### config.mk
export PLATFORM = asap7
export DESIGN_NAME = hd44780_nybble_sender
export DESIGN_NICKNAME = d
export VERILOG_FILES = /design/src/rtl/hd44780_nybble_sender.sv
export SDC_FILE = /design/constraint.sdc
export NUM_CORES = 1
export LEC_CHECK = 0
export ABC_AREA = 1
export BUFFER_PORTS_ARGS = -buffer_cell BUFx2_ASAP7_75t_R
export CORE_AREA = 1 1 13.7 13.9
export CORNER = WC
export CTS_BUF_LIST = BUFx4_ASAP7_75t_R BUFx8_ASAP7_75t_R BUFx16f_ASAP7_75t_R
export CTS_CLUSTER_DIAMETER = 5
export DETAILED_ROUTE_END_ITERATION = 12
export DIE_AREA = 0 0 14.7 14.9
export PLACE_DENSITY_LB_ADDON = 0.25
export SETUP_SLACK_MARGIN = 40.0
export SLEW_MARGIN = 20
export SYNTH_ARGS = -nofsm -noshare
export SYNTH_HDL_FRONTEND = slang
export SYNTH_SLANG_ARGS = --single-unit
### constraint.sdc
# times in ps, capacitances in fF
create_clock -name CLK_I -period 520 [get_ports CLK_I]
set_input_delay 26 -clock CLK_I [delete_from_list [all_inputs] [get_ports CLK_I]]
set_output_delay 26 -clock CLK_I [all_outputs]
set_load 0.5 [all_outputs]
### src/rtl/hd44780_nybble_sender.sv
// hd44780_nybble_sender: drives the 4-bit HD44780 bus (RS, E, D7..D4)
// with setup, enable pulse, hold, inter-nybble gap and post delay.
module hd44780_nybble_sender #(
  parameter int SETUP_CYCLES  = 1,
  parameter int E_HIGH_CYCLES = 3,
  parameter int HOLD_CYCLES   = 1,
  parameter int GAP_CYCLES    = 12,
  parameter int DELAY_W       = 16
) (
  input  logic               CLK_I,
  input  logic               RST_I,
  input  logic               STB_I,
  input  logic               i_rs,
  input  logic [7:0]         i_lcd_data,
  input  logic               i_single,
  input  logic [DELAY_W-1:0] i_post_delay,
  output logic               busy,
  output logic               o_rs,
  output logic [3:0]         o_lcd_data,
  output logic               o_e
);

  localparam int MAX_A =
    (SETUP_CYCLES > E_HIGH_CYCLES) ?
    SETUP_CYCLES : E_HIGH_CYCLES;
  localparam int MAX_B =
    (HOLD_CYCLES > GAP_CYCLES) ?
    HOLD_CYCLES : GAP_CYCLES;
  localparam int MAX_P =
    (MAX_A > MAX_B) ? MAX_A : MAX_B;
  localparam int PW = $clog2(MAX_P);
  localparam int CW =
    (DELAY_W > PW) ? DELAY_W : PW;

  localparam logic [CW-1:0] LD_S =
    CW'(SETUP_CYCLES - 1);
  localparam logic [CW-1:0] LD_E =
    CW'(E_HIGH_CYCLES - 1);
  localparam logic [CW-1:0] LD_H =
    CW'(HOLD_CYCLES - 1);
  localparam logic [CW-1:0] LD_G =
    CW'(GAP_CYCLES - 1);

  typedef enum logic [3:0] {
    IDLE,
    SETUP_H,
    EHI_H,
    HOLD_H,
    GAP,
    SETUP_L,
    EHI_L,
    HOLD_L,
    POST
  } state_e;

  state_e               state_q, state_d;
  logic [CW-1:0]        cnt_q, cnt_d;
  logic                 rs_q, rs_d;
  logic [3:0]           dat_q, dat_d;
  logic [3:0]           lo_q, lo_d;
  logic                 single_q, single_d;
  logic [DELAY_W-1:0]   post_q, post_d;

  logic                 done;
  logic [CW-1:0]        cnt_dec;
  state_e               post_state;
  logic [CW-1:0]        post_ld;

  assign done    = (cnt_q == '0);
  assign cnt_dec = cnt_q - CW'(1);

  // A zero post delay skips POST entirely.
  assign post_state =
    (post_q == '0) ? IDLE : POST;
  assign post_ld =
    (post_q == '0) ? '0 :
    (CW'(post_q) - CW'(1));

  always_ff @(posedge CLK_I or negedge RST_I) begin
    if (!RST_I) begin
      state_q  <= IDLE;
      cnt_q    <= '0;
      rs_q     <= 1'b0;
      dat_q    <= 4'h0;
      lo_q     <= 4'h0;
      single_q <= 1'b0;
      post_q   <= '0;
    end else begin
      state_q  <= state_d;
      cnt_q    <= cnt_d;
      rs_q     <= rs_d;
      dat_q    <= dat_d;
      lo_q     <= lo_d;
      single_q <= single_d;
      post_q   <= post_d;
    end
  end

  always_comb begin
    state_d  = state_q;
    cnt_d    = cnt_q;
    rs_d     = rs_q;
    dat_d    = dat_q;
    lo_d     = lo_q;
    single_d = single_q;
    post_d   = post_q;
    unique case (state_q)
      IDLE: begin
        if (STB_I) begin
          state_d  = SETUP_H;
          cnt_d    = LD_S;
          rs_d     = i_rs;
          dat_d    = i_lcd_data[7:4];
          lo_d     = i_lcd_data[3:0];
          single_d = i_single;
          post_d   = i_post_delay;
        end
      end
      SETUP_H: begin
        if (done) begin
          state_d = EHI_H;
          cnt_d   = LD_E;
        end else begin
          cnt_d = cnt_dec;
        end
      end
      EHI_H: begin
        if (done) begin
          state_d = HOLD_H;
          cnt_d   = LD_H;
        end else begin
          cnt_d = cnt_dec;
        end
      end
      HOLD_H: begin
        if (done) begin
          if (single_q) begin
            state_d = post_state;
            cnt_d   = post_ld;
          end else begin
            state_d = GAP;
            cnt_d   = LD_G;
          end
        end else begin
          cnt_d = cnt_dec;
        end
      end
      GAP: begin
        if (done) begin
          state_d = SETUP_L;
          cnt_d   = LD_S;
          dat_d   = lo_q;
        end else begin
          cnt_d = cnt_dec;
        end
      end
      SETUP_L: begin
        if (done) begin
          state_d = EHI_L;
          cnt_d   = LD_E;
        end else begin
          cnt_d = cnt_dec;
        end
      end
      EHI_L: begin
        if (done) begin
          state_d = HOLD_L;
          cnt_d   = LD_H;
        end else begin
          cnt_d = cnt_dec;
        end
      end
      HOLD_L: begin
        if (done) begin
          state_d = post_state;
          cnt_d   = post_ld;
        end else begin
          cnt_d = cnt_dec;
        end
      end
      POST: begin
        if (done) begin
          state_d = IDLE;
        end else begin
          cnt_d = cnt_dec;
        end
      end
      default: begin
        state_d = IDLE;
        cnt_d   = '0;
      end
    endcase
  end

  // E is decoded from the state flop so reset drops it at once.
  always_comb begin
    o_e  = 1'b0;
    busy = 1'b1;
    unique case (1'b1)
      (state_q == IDLE):  busy = 1'b0;
      (state_q == EHI_H): o_e  = 1'b1;
      (state_q == EHI_L): o_e  = 1'b1;
      default: ;
    endcase
  end

  assign o_rs       = rs_q;
  assign o_lcd_data = dat_q;

endmodule

==> out/qor.yml, run 1 <==
power:
  p_leak_nw: 643.0
  powerDensity_mw_per_mm2: 2356
  peakVddDrop_mv: 0.9746
critical_path:
  worst_setup_path_start_kind: "flop"
  crit_path_end_kind: "flop"
  critPathMaxFanout: 15
  cp.arrival_ps: 545
  cp_data_required_time_ps: 602
  path_class: "flop to flop"
final_layout:
  final_cells: 616
  synthToLayoutAreaGrowth_pct: 29.14
  post-route-util: 0.3792
  drive_above_1_share: 0.3467
  n_antenna_cell: 0
  nets: 550
grt:
  grt_max_degree: 32
  grt_usage: 0.05371
  grt-ovfl-total: 0
  grt_pass1_vias: 3335
  grt_pass1_wl_um: 1527
floorplanning:
  ioPinCount: 36
  die_x_um: 14.70
  row_count: 47
  initial_utilization: 0.2936
  dieArea_um2: 219.0
  core_area_um2: 160.4
  die_y_um: 14.90
worst_hold_path:
  holdCritPathClass: "input pin to flop"
flow_run:
  maxCapViolCount: 0
synth:
  syn_area_um2: 47.08
  synth_cells: 361
  synth-seq-area-share: 0.3704
  yosysWarnings: 1
  syn_area_per_cell_um2: 0.1304
  ys_ff_latch: 46
  yosysUniqueCellTypes: 25
sta:
  timing.setup.tns_ps: 0
  tightest_slew_ps: 173.1
  final_max_slew_viol_count: 0
  final.setup.worst_slack_ps: 56.59
  finalCritPeriodShare: 0.8912
  rsz0062_at_grt: "no"
  setup_viol: 0
  slew-limit-headroom: 0.4591
  max_freq_mhz: 2158
  fin_crit_ps: 463.4
  fin_skew_ps: 5.709
  hold_viol: 0
cts:
  cts-root-buf: "BUFx4"
  cts_buffers: 5
  cts_tree: "built"
  clk_pin_slew_ps: 41
  cts.path.max_buffers: 2
  cts_sinks: 46
  htree_levels: 2
  clk_latency_ps: 85
detailed_routing:
  detail-route-antenna-nets: 0
  drt-m2-wl_um: 373
  vias: 3370
  wl_m4_um: 52
  viasPerCell: 5.471
  drc_errors: 0
  wl_per_cell_um: 1.468
  dr_wl_m3_um: 455
  top_layer_used: "M5"
  routed_wl_um: 904
  drt_pass1_iterations: 2
  first_iter_violations: 11
placement:
  io_buffers: 35
  dp_hpwl_um: 702.7
  dp_slack_ps: 7.394
  gp_congestion: 0.5320
  dpl.cell_count: 540
run_status:
  status: "completed"
[cells in the final DEF (no fill, tap or decap), types with 2 or more instances in the layout]
master	count
XNOR2x2	2
AOI211x1	2
TIEHIx1	46
AND3x1	6
BUFx4f	2
XOR2x2	14
INVx1	41
NOR2x1	57
AO21x1	34
OA21x2	7
DFFASRHQNx1	46
NAND3x1	2
NOR3x1	3
OR3x1	4
BUFx2	115
AND2x2	15
NAND2x2	9
AOI21x1	35
BUFx4	5
NOR2x2	5
OAI21x1	18
NAND2x1	46
[worst paths after layout]
path | from | end | slack (ps) | cells past startpoint
max in group asynchronous | RST_I | cnt_q[10] | 432 | 4
min in group asynchronous | RST_I | o_lcd_data[3] | 17 | 4
max | state_q[2] | o_lcd_data[0] | 57 | 7
max reg2reg | state_q[2] | o_lcd_data[0] | 57 | 7
min reg2reg | cnt_q[2] | cnt_q[2] | 104 | 2
min | i_post_delay[14] | post_q[14] | 17 | 4
[kinds of logic (layout without fill, tap and decap cells)]
logic type | count (synthesis) | count (layout) | synth area share
AOI/OAI and AO/OA | 97 | 97 | 0.2202
and+or+nand+nor | 148 | 148 | 0.2951
DFF | 46 | 46 | 0.3704
buffers and inverters | 53 | 169 | 0.05884
xor gates and xnor gates | 16 | 16 | 0.05451
other | 1 | 46 | 0.0009291
[where the power goes]
| part | switching [mW] | internal, mW | leakage (nW) | total, mW |
|---|---|---|---|---|
| logic | 0.0111 | 0.0136 | 510 | 0.0253 |
| registers | 0.00310 | 0.0673 | 120 | 0.0705 |
| clock network | 0.0275 | 0.0199 | 13.7 | 0.0474 |
[critical path, cell delays in order (launching register included)]
cell and delay [ps]:
DFFASRHQNx1 112, INVx1 40, OR3x1 55, BUFx2 42, NOR2x2 57, AO21x1 82, NOR2x1 31, AO21x1 37
[state kept, by name, indices dropped and copies added (netlist names)]
| signal | flops |
|---|---|
| cnt_q | 16 |
| post_q | 16 |
| lo_q | 4 |
| o_lcd_data | 4 |
| state_q | 4 |
| o_rs | 1 |
| single_q | 1 |
[what timing repair did]
action,4_1_cts,5_1_grt
endpoints found under the setup margin,13,15
setup buffers,9,6
pin swaps,2,3
endpoints found under the hold margin,51,0
hold buffers,53,0
gates resized for setup,3,4
[synthesized netlist by cell type (all sizes together)]
library cell,instances,share of area
AND2,15,0.028
AND3,6,0.011
AO21,34,0.063
AOI21,35,0.087
AOI211,2,0.0074
BUF,11,0.020
DFFASRHQN,46,0.37
INV,42,0.039
NAND2,55,0.11
NAND3,2,0.0068
NOR2,62,0.12
NOR3,3,0.010
OA21,7,0.015
OAI21,18,0.045
OAI22,1,0.0031
OR2,1,0.0019
OR3,4,0.0074
TIEHI,1,0.00093
XNOR2,2,0.0068
XOR2,14,0.048
[final cells by class]
| cell class | count | area, um2 |
|---|---|---|
| clock buffers | 6 | 0.6853 |
| clock inverters | 2 | 0.1458 |
| fillers | 847 | 99.55 |
| inverters | 42 | 1.866 |
| multi-input cells | 261 | 27.06 |
| flip-flops and latches | 46 | 17.44 |
| well taps | 94 | 2.741 |
| tie cells | 46 | 2.012 |
| repair buffers | 119 | 8.850 |
[per-layer routing]
| metal | track usage | up-vias |
|---|---|---|
| M1 | - | 1417 |
| M2 | 0.1212 | 1833 |
| M3 | 0.1067 | 100 |
| M4 | 0.01929 | 20 |
| M5 | 0.01451 | 0 |
| M6 | 0 | 0 |
| M7 | 0 | - |
[stage by stage]
step / hold WS [ps] / power (mW) / area [um2]
5_1_grt: 10.14 / 0.1498 / 60.80
3_3_place_gp: 62.25 / 0.09203 / 54.70
2_1_floorplan: -2.248 / 0.08534 / 49.05
3_5_place_dp: 62.59 / 0.09215 / 54.70
4_1_cts: 13.08 / 0.1447 / 60.16
6_report: 16.63 / 0.1432 / 60.80
No activity file was read; power rests on OpenSTA's default activity.
==> run 2, diff against run 1 <==
Settings changed: CELL_PAD_IN_SITES_DETAIL_PLACEMENT from default to 2, CELL_PAD_IN_SITES_GLOBAL_PLACEMENT from default to 2, CORE_AREA 1 1 13.7 13.9 to 1 1 12 12.2, DIE_AREA 0 0 14.7 14.9 to 0 0 13 13.2.
==> out/qor.yml, run 2 (synthesis gave the netlist of run 1 again) <==
run_status:
  status: "complete, but fails checks"
  failed_checks: "negative hold slack"
sta:
  fin_crit_ps: 465.2  # +1.824 ps
  finalCritPeriodShare: 0.8947  # +0.003507
  hold_viol: 3  # +3
  max_freq_mhz: 2149  # -0.39%
  tightest_slew_ps: 150.2  # -22.87 ps
  fin_skew_ps: 6.185  # +0.4759 ps
  final_max_slew_viol_count: 0  # unchanged
  whs_ps: -0.1131  # -16.74 ps
  setup_viol: 0  # unchanged
  timing.setup.tns_ps: 0  # unchanged
  slew-limit-headroom: 0.5305  # +0.07147
  rsz0062_at_grt: "yes"
power:
  combPwrFrac: 0.190  # +0.014
  p_switching_mw: 0.04482  # +7.3%
  p_leak_nw: 638.0  # -0.79%
  powerDensity_mw_per_mm2: 2351  # -0.21%
  peakVddDrop_mv: 1.463  # +50%
  seqPwrFrac: 0.501  # +0.009
  clkPwrFrac: 0.309  # -0.022
  swShare: 0.3167  # +0.02510
  intPower_mw: 0.09609  # -4.7%
grt:
  grt_pass1_vias: 3711  # +11%
  grt_pass1_wl_um: 2003  # +31%
  grt_max_degree: 45  # +41%
  grt-ovfl-total: 0  # unchanged
  grt_usage: 0.09201  # +0.03830
floorplanning:
  die_y_um: 13.20  # -11%
  dieArea_um2: 171.6  # -22%
  row_count: 41  # -13%
  core_area_um2: 121.3  # -24%
  die_x_um: 13  # -12%
  initial_utilization: 0.3880  # +0.09436
  ioPinCount: 36  # unchanged
final_layout:
  top_regs: "cnt_q (16), post_q (16)"
  synthToLayoutAreaGrowth_pct: 27.90
  nFillCells: 855  # +0.94%
  n_antenna_cell: 0  # unchanged
  layout_commonest_cell: "BUFx2"
  multi_input_area_um2: 27.08  # about the same
  layout_common_cells: "BUFx2 (113), NOR2x1 (57), NAND2x1 (46), DFFASRHQNx1 (46), TIEHIx1 (46)"
  drive_above_1_share: 0.3462  # -0.0005894
  nets: 548  # -0.36%
  register_area_um2: 17.44  # unchanged
detailed_routing:
  drc_errors: 0  # unchanged
  routed_wl_um: 1268  # +40%
  detail-route-antenna-nets: 0  # unchanged
  vias: 3615  # +7.3%
  drt-m2-wl_um: 491  # +32%
  first_iter_violations: 24  # +13
  wl_m4_um: 60  # +15%
  viasPerCell: 6.005  # +9.8%
  drt_pass1_iterations: 3  # +1
  wl_per_cell_um: 2.106  # +44%
  dr_wl_m3_um: 692  # +52%
critical_path:
  cp.arrival_ps: 524  # -21 ps
  max_stage_delay_ps: 119  # +8 ps
  cp_cell_sequence: "NAND2x1 > NOR2x1 > NAND2x1 > NOR2x1 > NOR2x1 > NAND2x1 > AOI21x1 > OAI21x1 > NAND2x1"
  cp_slowest_cell: "DFFASRHQNx1"
  path_class: "flop to flop"
  worst_setup_path_start_kind: "flop"
  crit_path_end_kind: "flop"
  cp_data_required_time_ps: 579  # -23 ps
  critPathMaxFanout: 6  # -9
  crit_top_cell: "NAND2x1"
placement:
  dp_hpwl_um: 762.9  # +8.6%
  io_buffers: 35  # unchanged
  gp_congestion: 0.5388  # +1.3%
cts:
  cts_tree: "built"
  cts_sinks: 46  # unchanged
  clk_pin_slew_ps: 43  # +2 ps
  clk_latency_ps: 85  # about the same
  cts.path.max_buffers: 2  # unchanged
  cts-root-buf: "BUFx4"
  cts_buffers: 5  # unchanged
  htree_levels: 2  # unchanged
flow_run:
  maxCapViolCount: 0  # unchanged
worst_hold_path:
  holdCritPathClass: "input pin to asynchronous set/reset pin"
[run 2: cell type report]
type / count / share of cell area
Timing Repair Buffer: 117 / 0.1450
Multi-Input combinational cell: 261 / 0.4496
Clock buffer: 5 / 0.008475
Tap cell: 82 / 0.03971
Clock inverter: 3 / 0.003148
Inverter: 42 / 0.03099
Tie cell: 46 / 0.03341
Sequential cell: 46 / 0.2896
[run 2: worst paths after layout]
kind,start,to,slack [ps],depth (start not counted)
max reg2reg,post_q[9],cnt_q[12],55,9
min,RST_I,o_lcd_data[1],-0.1,3
min in group CLK_I,i_post_delay[14],post_q[14],17,4
max in group asynchronous,RST_I,post_q[5],470,3
max,post_q[9],cnt_q[12],55,9
min reg2reg,cnt_q[12],cnt_q[12],103,3
[run 2: per-stage QoR]
stage	power, mW	setup WS [ps]	instance area, um2	std cells	util
floorplan	0.08534	52.47	49.05	406	-
global placement	0.09203	24.86	54.24	526	0.4470
detailed placement	0.09233	16.04	54.24	526	0.4470
CTS	0.1398	42.68	59.47	594	0.4901
global route	0.1464	38.15	60.22	602	0.4962
finish	0.1416	54.77	60.22	602	0.4962
[run 2: worst max-delay path, delay by kind of cell (launching register included)]
| kind | cells | cell delay (ps) |
|---|---|---|
| AOI/OAI and AO/OA | 2 | 66 |
| DFF | 1 | 119 |
| and+or+nand+nor | 7 | 251 |
[run 2: what timing repair did]
item	CTS	global route
endpoints found under the setup margin	14	15
pin swaps	1	2
hold buffers	52	0
gates resized for setup	4	4
endpoints found under the hold margin	48	0
setup buffers	8	8
[run 2: routing by layer]
layer	GRT usage	up-vias	share of wire
M1	-	1413	-
M2	0.2058	2052	0.39
M3	0.1999	126	0.55
M4	0.02005	24	0.047
M5	0.01957	0	0.018
M6	0	0	0
M7	0	-	0
[run 2: power by group through the flow]
stage	clock, mW	sequential, mW	combinational [mW]
after global placement	0	0.0727	0.0193
after detailed placement	0	0.0728	0.0196
after CTS	0.0442	0.0708	0.0249
after floorplan	0	0.0725	0.0128
after global routing	0.0469	0.0712	0.0283
final	0.0437	0.0710	0.0268
==> run 3, diff against run 2 <==
Settings changed: REMOVE_ABC_BUFFERS from default to 1.
==> out/qor.yml, run 3 (synthesis gave the netlist of run 1 again) <==
final_layout:
  drive_above_1_share: 0.3645  # +0.01833
  layout_common_cells: "BUFx2 (129), NOR2x1 (59), DFFASRHQNx1 (46), TIEHIx1 (46), NAND2x1 (44)"
  top_regs: "cnt_q (16), post_q (16)"
  synthToLayoutAreaGrowth_pct: 30.19
  final_cells: 617  # +2.5%
  post-route-util: 0.5051  # +0.008891
  nets: 563  # +2.7%
  n_antenna_cell: 0  # unchanged
  layout_commonest_cell: "BUFx2"
sta:
  fin_crit_ps: 479.6  # +14.40 ps
  timing.setup.tns_ps: 0  # unchanged
  setup_viol: 0  # unchanged
  hold_viol: 6  # +3
  fin_skew_ps: 6.792  # +0.6070 ps
  finalCritPeriodShare: 0.9224  # +0.02768
  final_max_slew_viol_count: 0  # unchanged
  slew-limit-headroom: 0.2816  # -0.2489
  max_freq_mhz: 2085  # -3.0%
  rsz0062_at_grt: "yes"
  whs_ps: -2.401  # -2.288 ps
  tightest_slew_ps: 229.9  # +79.65 ps
  final.setup.worst_slack_ps: 40.37  # -14.40 ps
grt:
  grt-ovfl-total: 0  # unchanged
  grt_usage: 0.09298  # +0.0009721
  grt_pass1_wl_um: 2020  # +0.85%
  grt_max_degree: 45  # unchanged
  grt_pass1_vias: 3724  # +0.35%
cts:
  cts_buffers: 5  # unchanged
  clk_latency_ps: 87  # +2 ps
  cts-root-buf: "BUFx4"
  clk_pin_slew_ps: 41  # -2 ps
  cts_sinks: 46  # unchanged
  htree_levels: 2  # unchanged
  cts.path.max_buffers: 2  # unchanged
  cts_tree: "built"
detailed_routing:
  routed_wl_um: 1465  # +16%
  vias: 3916  # +8.3%
  drt_pass1_iterations: 4  # +1
  wl_per_cell_um: 2.374  # +13%
  viasPerCell: 6.347  # +5.7%
  first_iter_violations: 61  # +150%
  detail-route-antenna-nets: 0  # unchanged
  drc_errors: 0  # unchanged
floorplanning:
  initial_utilization: 0.3880  # unchanged
  dieArea_um2: 171.6  # unchanged
  core_area_um2: 121.3  # unchanged
  die_x_um: 13  # unchanged
  ioPinCount: 36  # unchanged
  row_count: 41  # unchanged
  die_y_um: 13.20  # unchanged
placement:
  dpl.cell_count: 528  # +0.38%
  dp_slack_ps: 10.06  # -5.980 ps
  dp_hpwl_um: 767.9  # +0.66%
  io_buffers: 35  # unchanged
  gp_congestion: 0.5290  # -1.8%
power:
  clkPwrFrac: 0.312  # +0.003
  power_mw: 0.1442  # +1.9%
  seqPwrFrac: 0.493  # -0.008
  peakVddDrop_mv: 1.193  # -18%
  swShare: 0.3259  # +0.009211
  p_leak_nw: 664.6  # +4.2%
  combPwrFrac: 0.195  # +0.005
  powerDensity_mw_per_mm2: 2353  # +0.11%
  p_switching_mw: 0.04700  # +4.9%
  intPower_mw: 0.09657  # +0.50%
critical_path:
  path_class: "flop to flop"
  crit_path_end_kind: "flop"
  r2r_end: "cnt_q[12]"
  cp_data_required_time_ps: 580  # about the same
  cp.arrival_ps: 539  # +15 ps
  worst_setup_path_start_kind: "flop"
  reg2regPathDepth: 9  # unchanged
  critPathMaxFanout: 6  # unchanged
  rrSetupSlack_ps: 40  # -14 ps
  rr_startpoint: "post_q[8]"
run_status:
  failed_checks: "negative hold slack"
  status: "complete, but fails checks"
worst_hold_path:
  holdCritPathClass: "input pin to asynchronous set/reset pin"
flow_run:
  maxCapViolCount: 0  # unchanged
run 3: changes by cell type in the layout (fill, tap and decap cells not counted), sizes merged:
cell  previous run  this run
BUF            122       137
run 3: how the worst max path moves through the flow:
stage	startpoint	endpoint	slack, ps	cells after the start
2_1_floorplan	state_q[1]	cnt_q[4]	-91	6
3_3_place_gp	cnt_q[5]	cnt_q[10]	26	9
3_5_place_dp	cnt_q[1]	cnt_q[12]	10	9
4_1_cts	post_q[0]	cnt_q[12]	43	10
5_1_grt	post_q[8]	cnt_q[12]	24	9
6_report	post_q[8]	cnt_q[12]	40	9
run 3: layout make-up:
type                    instances  area (um2)
inverters                      42       1.866
clock inverters                 3      0.1895
tie cells                      46       2.012
well taps                      82       2.391
flip-flops and latches         46       17.44
multi-input cells             261       27.08
repair buffers                132       9.812
fillers                       870       60.06
clock buffers                   5      0.5103
run 3: critical path, stage by stage (launching register included):
cell and delay, ps:
DFFASRHQNx1 125, NAND2x2 48, NOR2x1 33, NAND2x1 52, NOR2x1 36, NOR2x1 24
NAND2x1 46, AOI21x1 42, OAI21x1 24, NAND2x1 21
run 3: power by group through the flow:
stage / clock, mW / sequential [mW] / combinational (mW)
after floorplan: 0 / 0.0725 / 0.0128
after global placement: 0 / 0.0729 / 0.0187
after detailed placement: 0 / 0.0730 / 0.0190
after CTS: 0.0445 / 0.0710 / 0.0240
after global routing: 0.0475 / 0.0713 / 0.0295
final: 0.0450 / 0.0711 / 0.0281
run 3: timing repair:
action	4_1_cts	5_1_grt
setup buffers	6	24
pin swaps	3	5
setup endpoints to repair	14	15
resized for setup	3	4
endpoints found under the hold margin	57	0
hold buffers	51	0
run 3: stage by stage:
step / hold WS [ps] / cell area [um2]
floorplan: -2.248 / 48.13
global placement: 62.08 / 54.40
detailed placement: 62.67 / 54.40
CTS: 1.433 / 59.36
global route: 1.348 / 61.29
finish: -2.401 / 61.29
run 3: metal layers:
metal  up-vias  wire (um)  GRT usage
M5           0         29    0.01886
M1        1443          -          -
M4          28         83    0.02123
M7           -          0          0
M3         196        802     0.1990
M2        2249        550     0.2116
M6           0          0          0
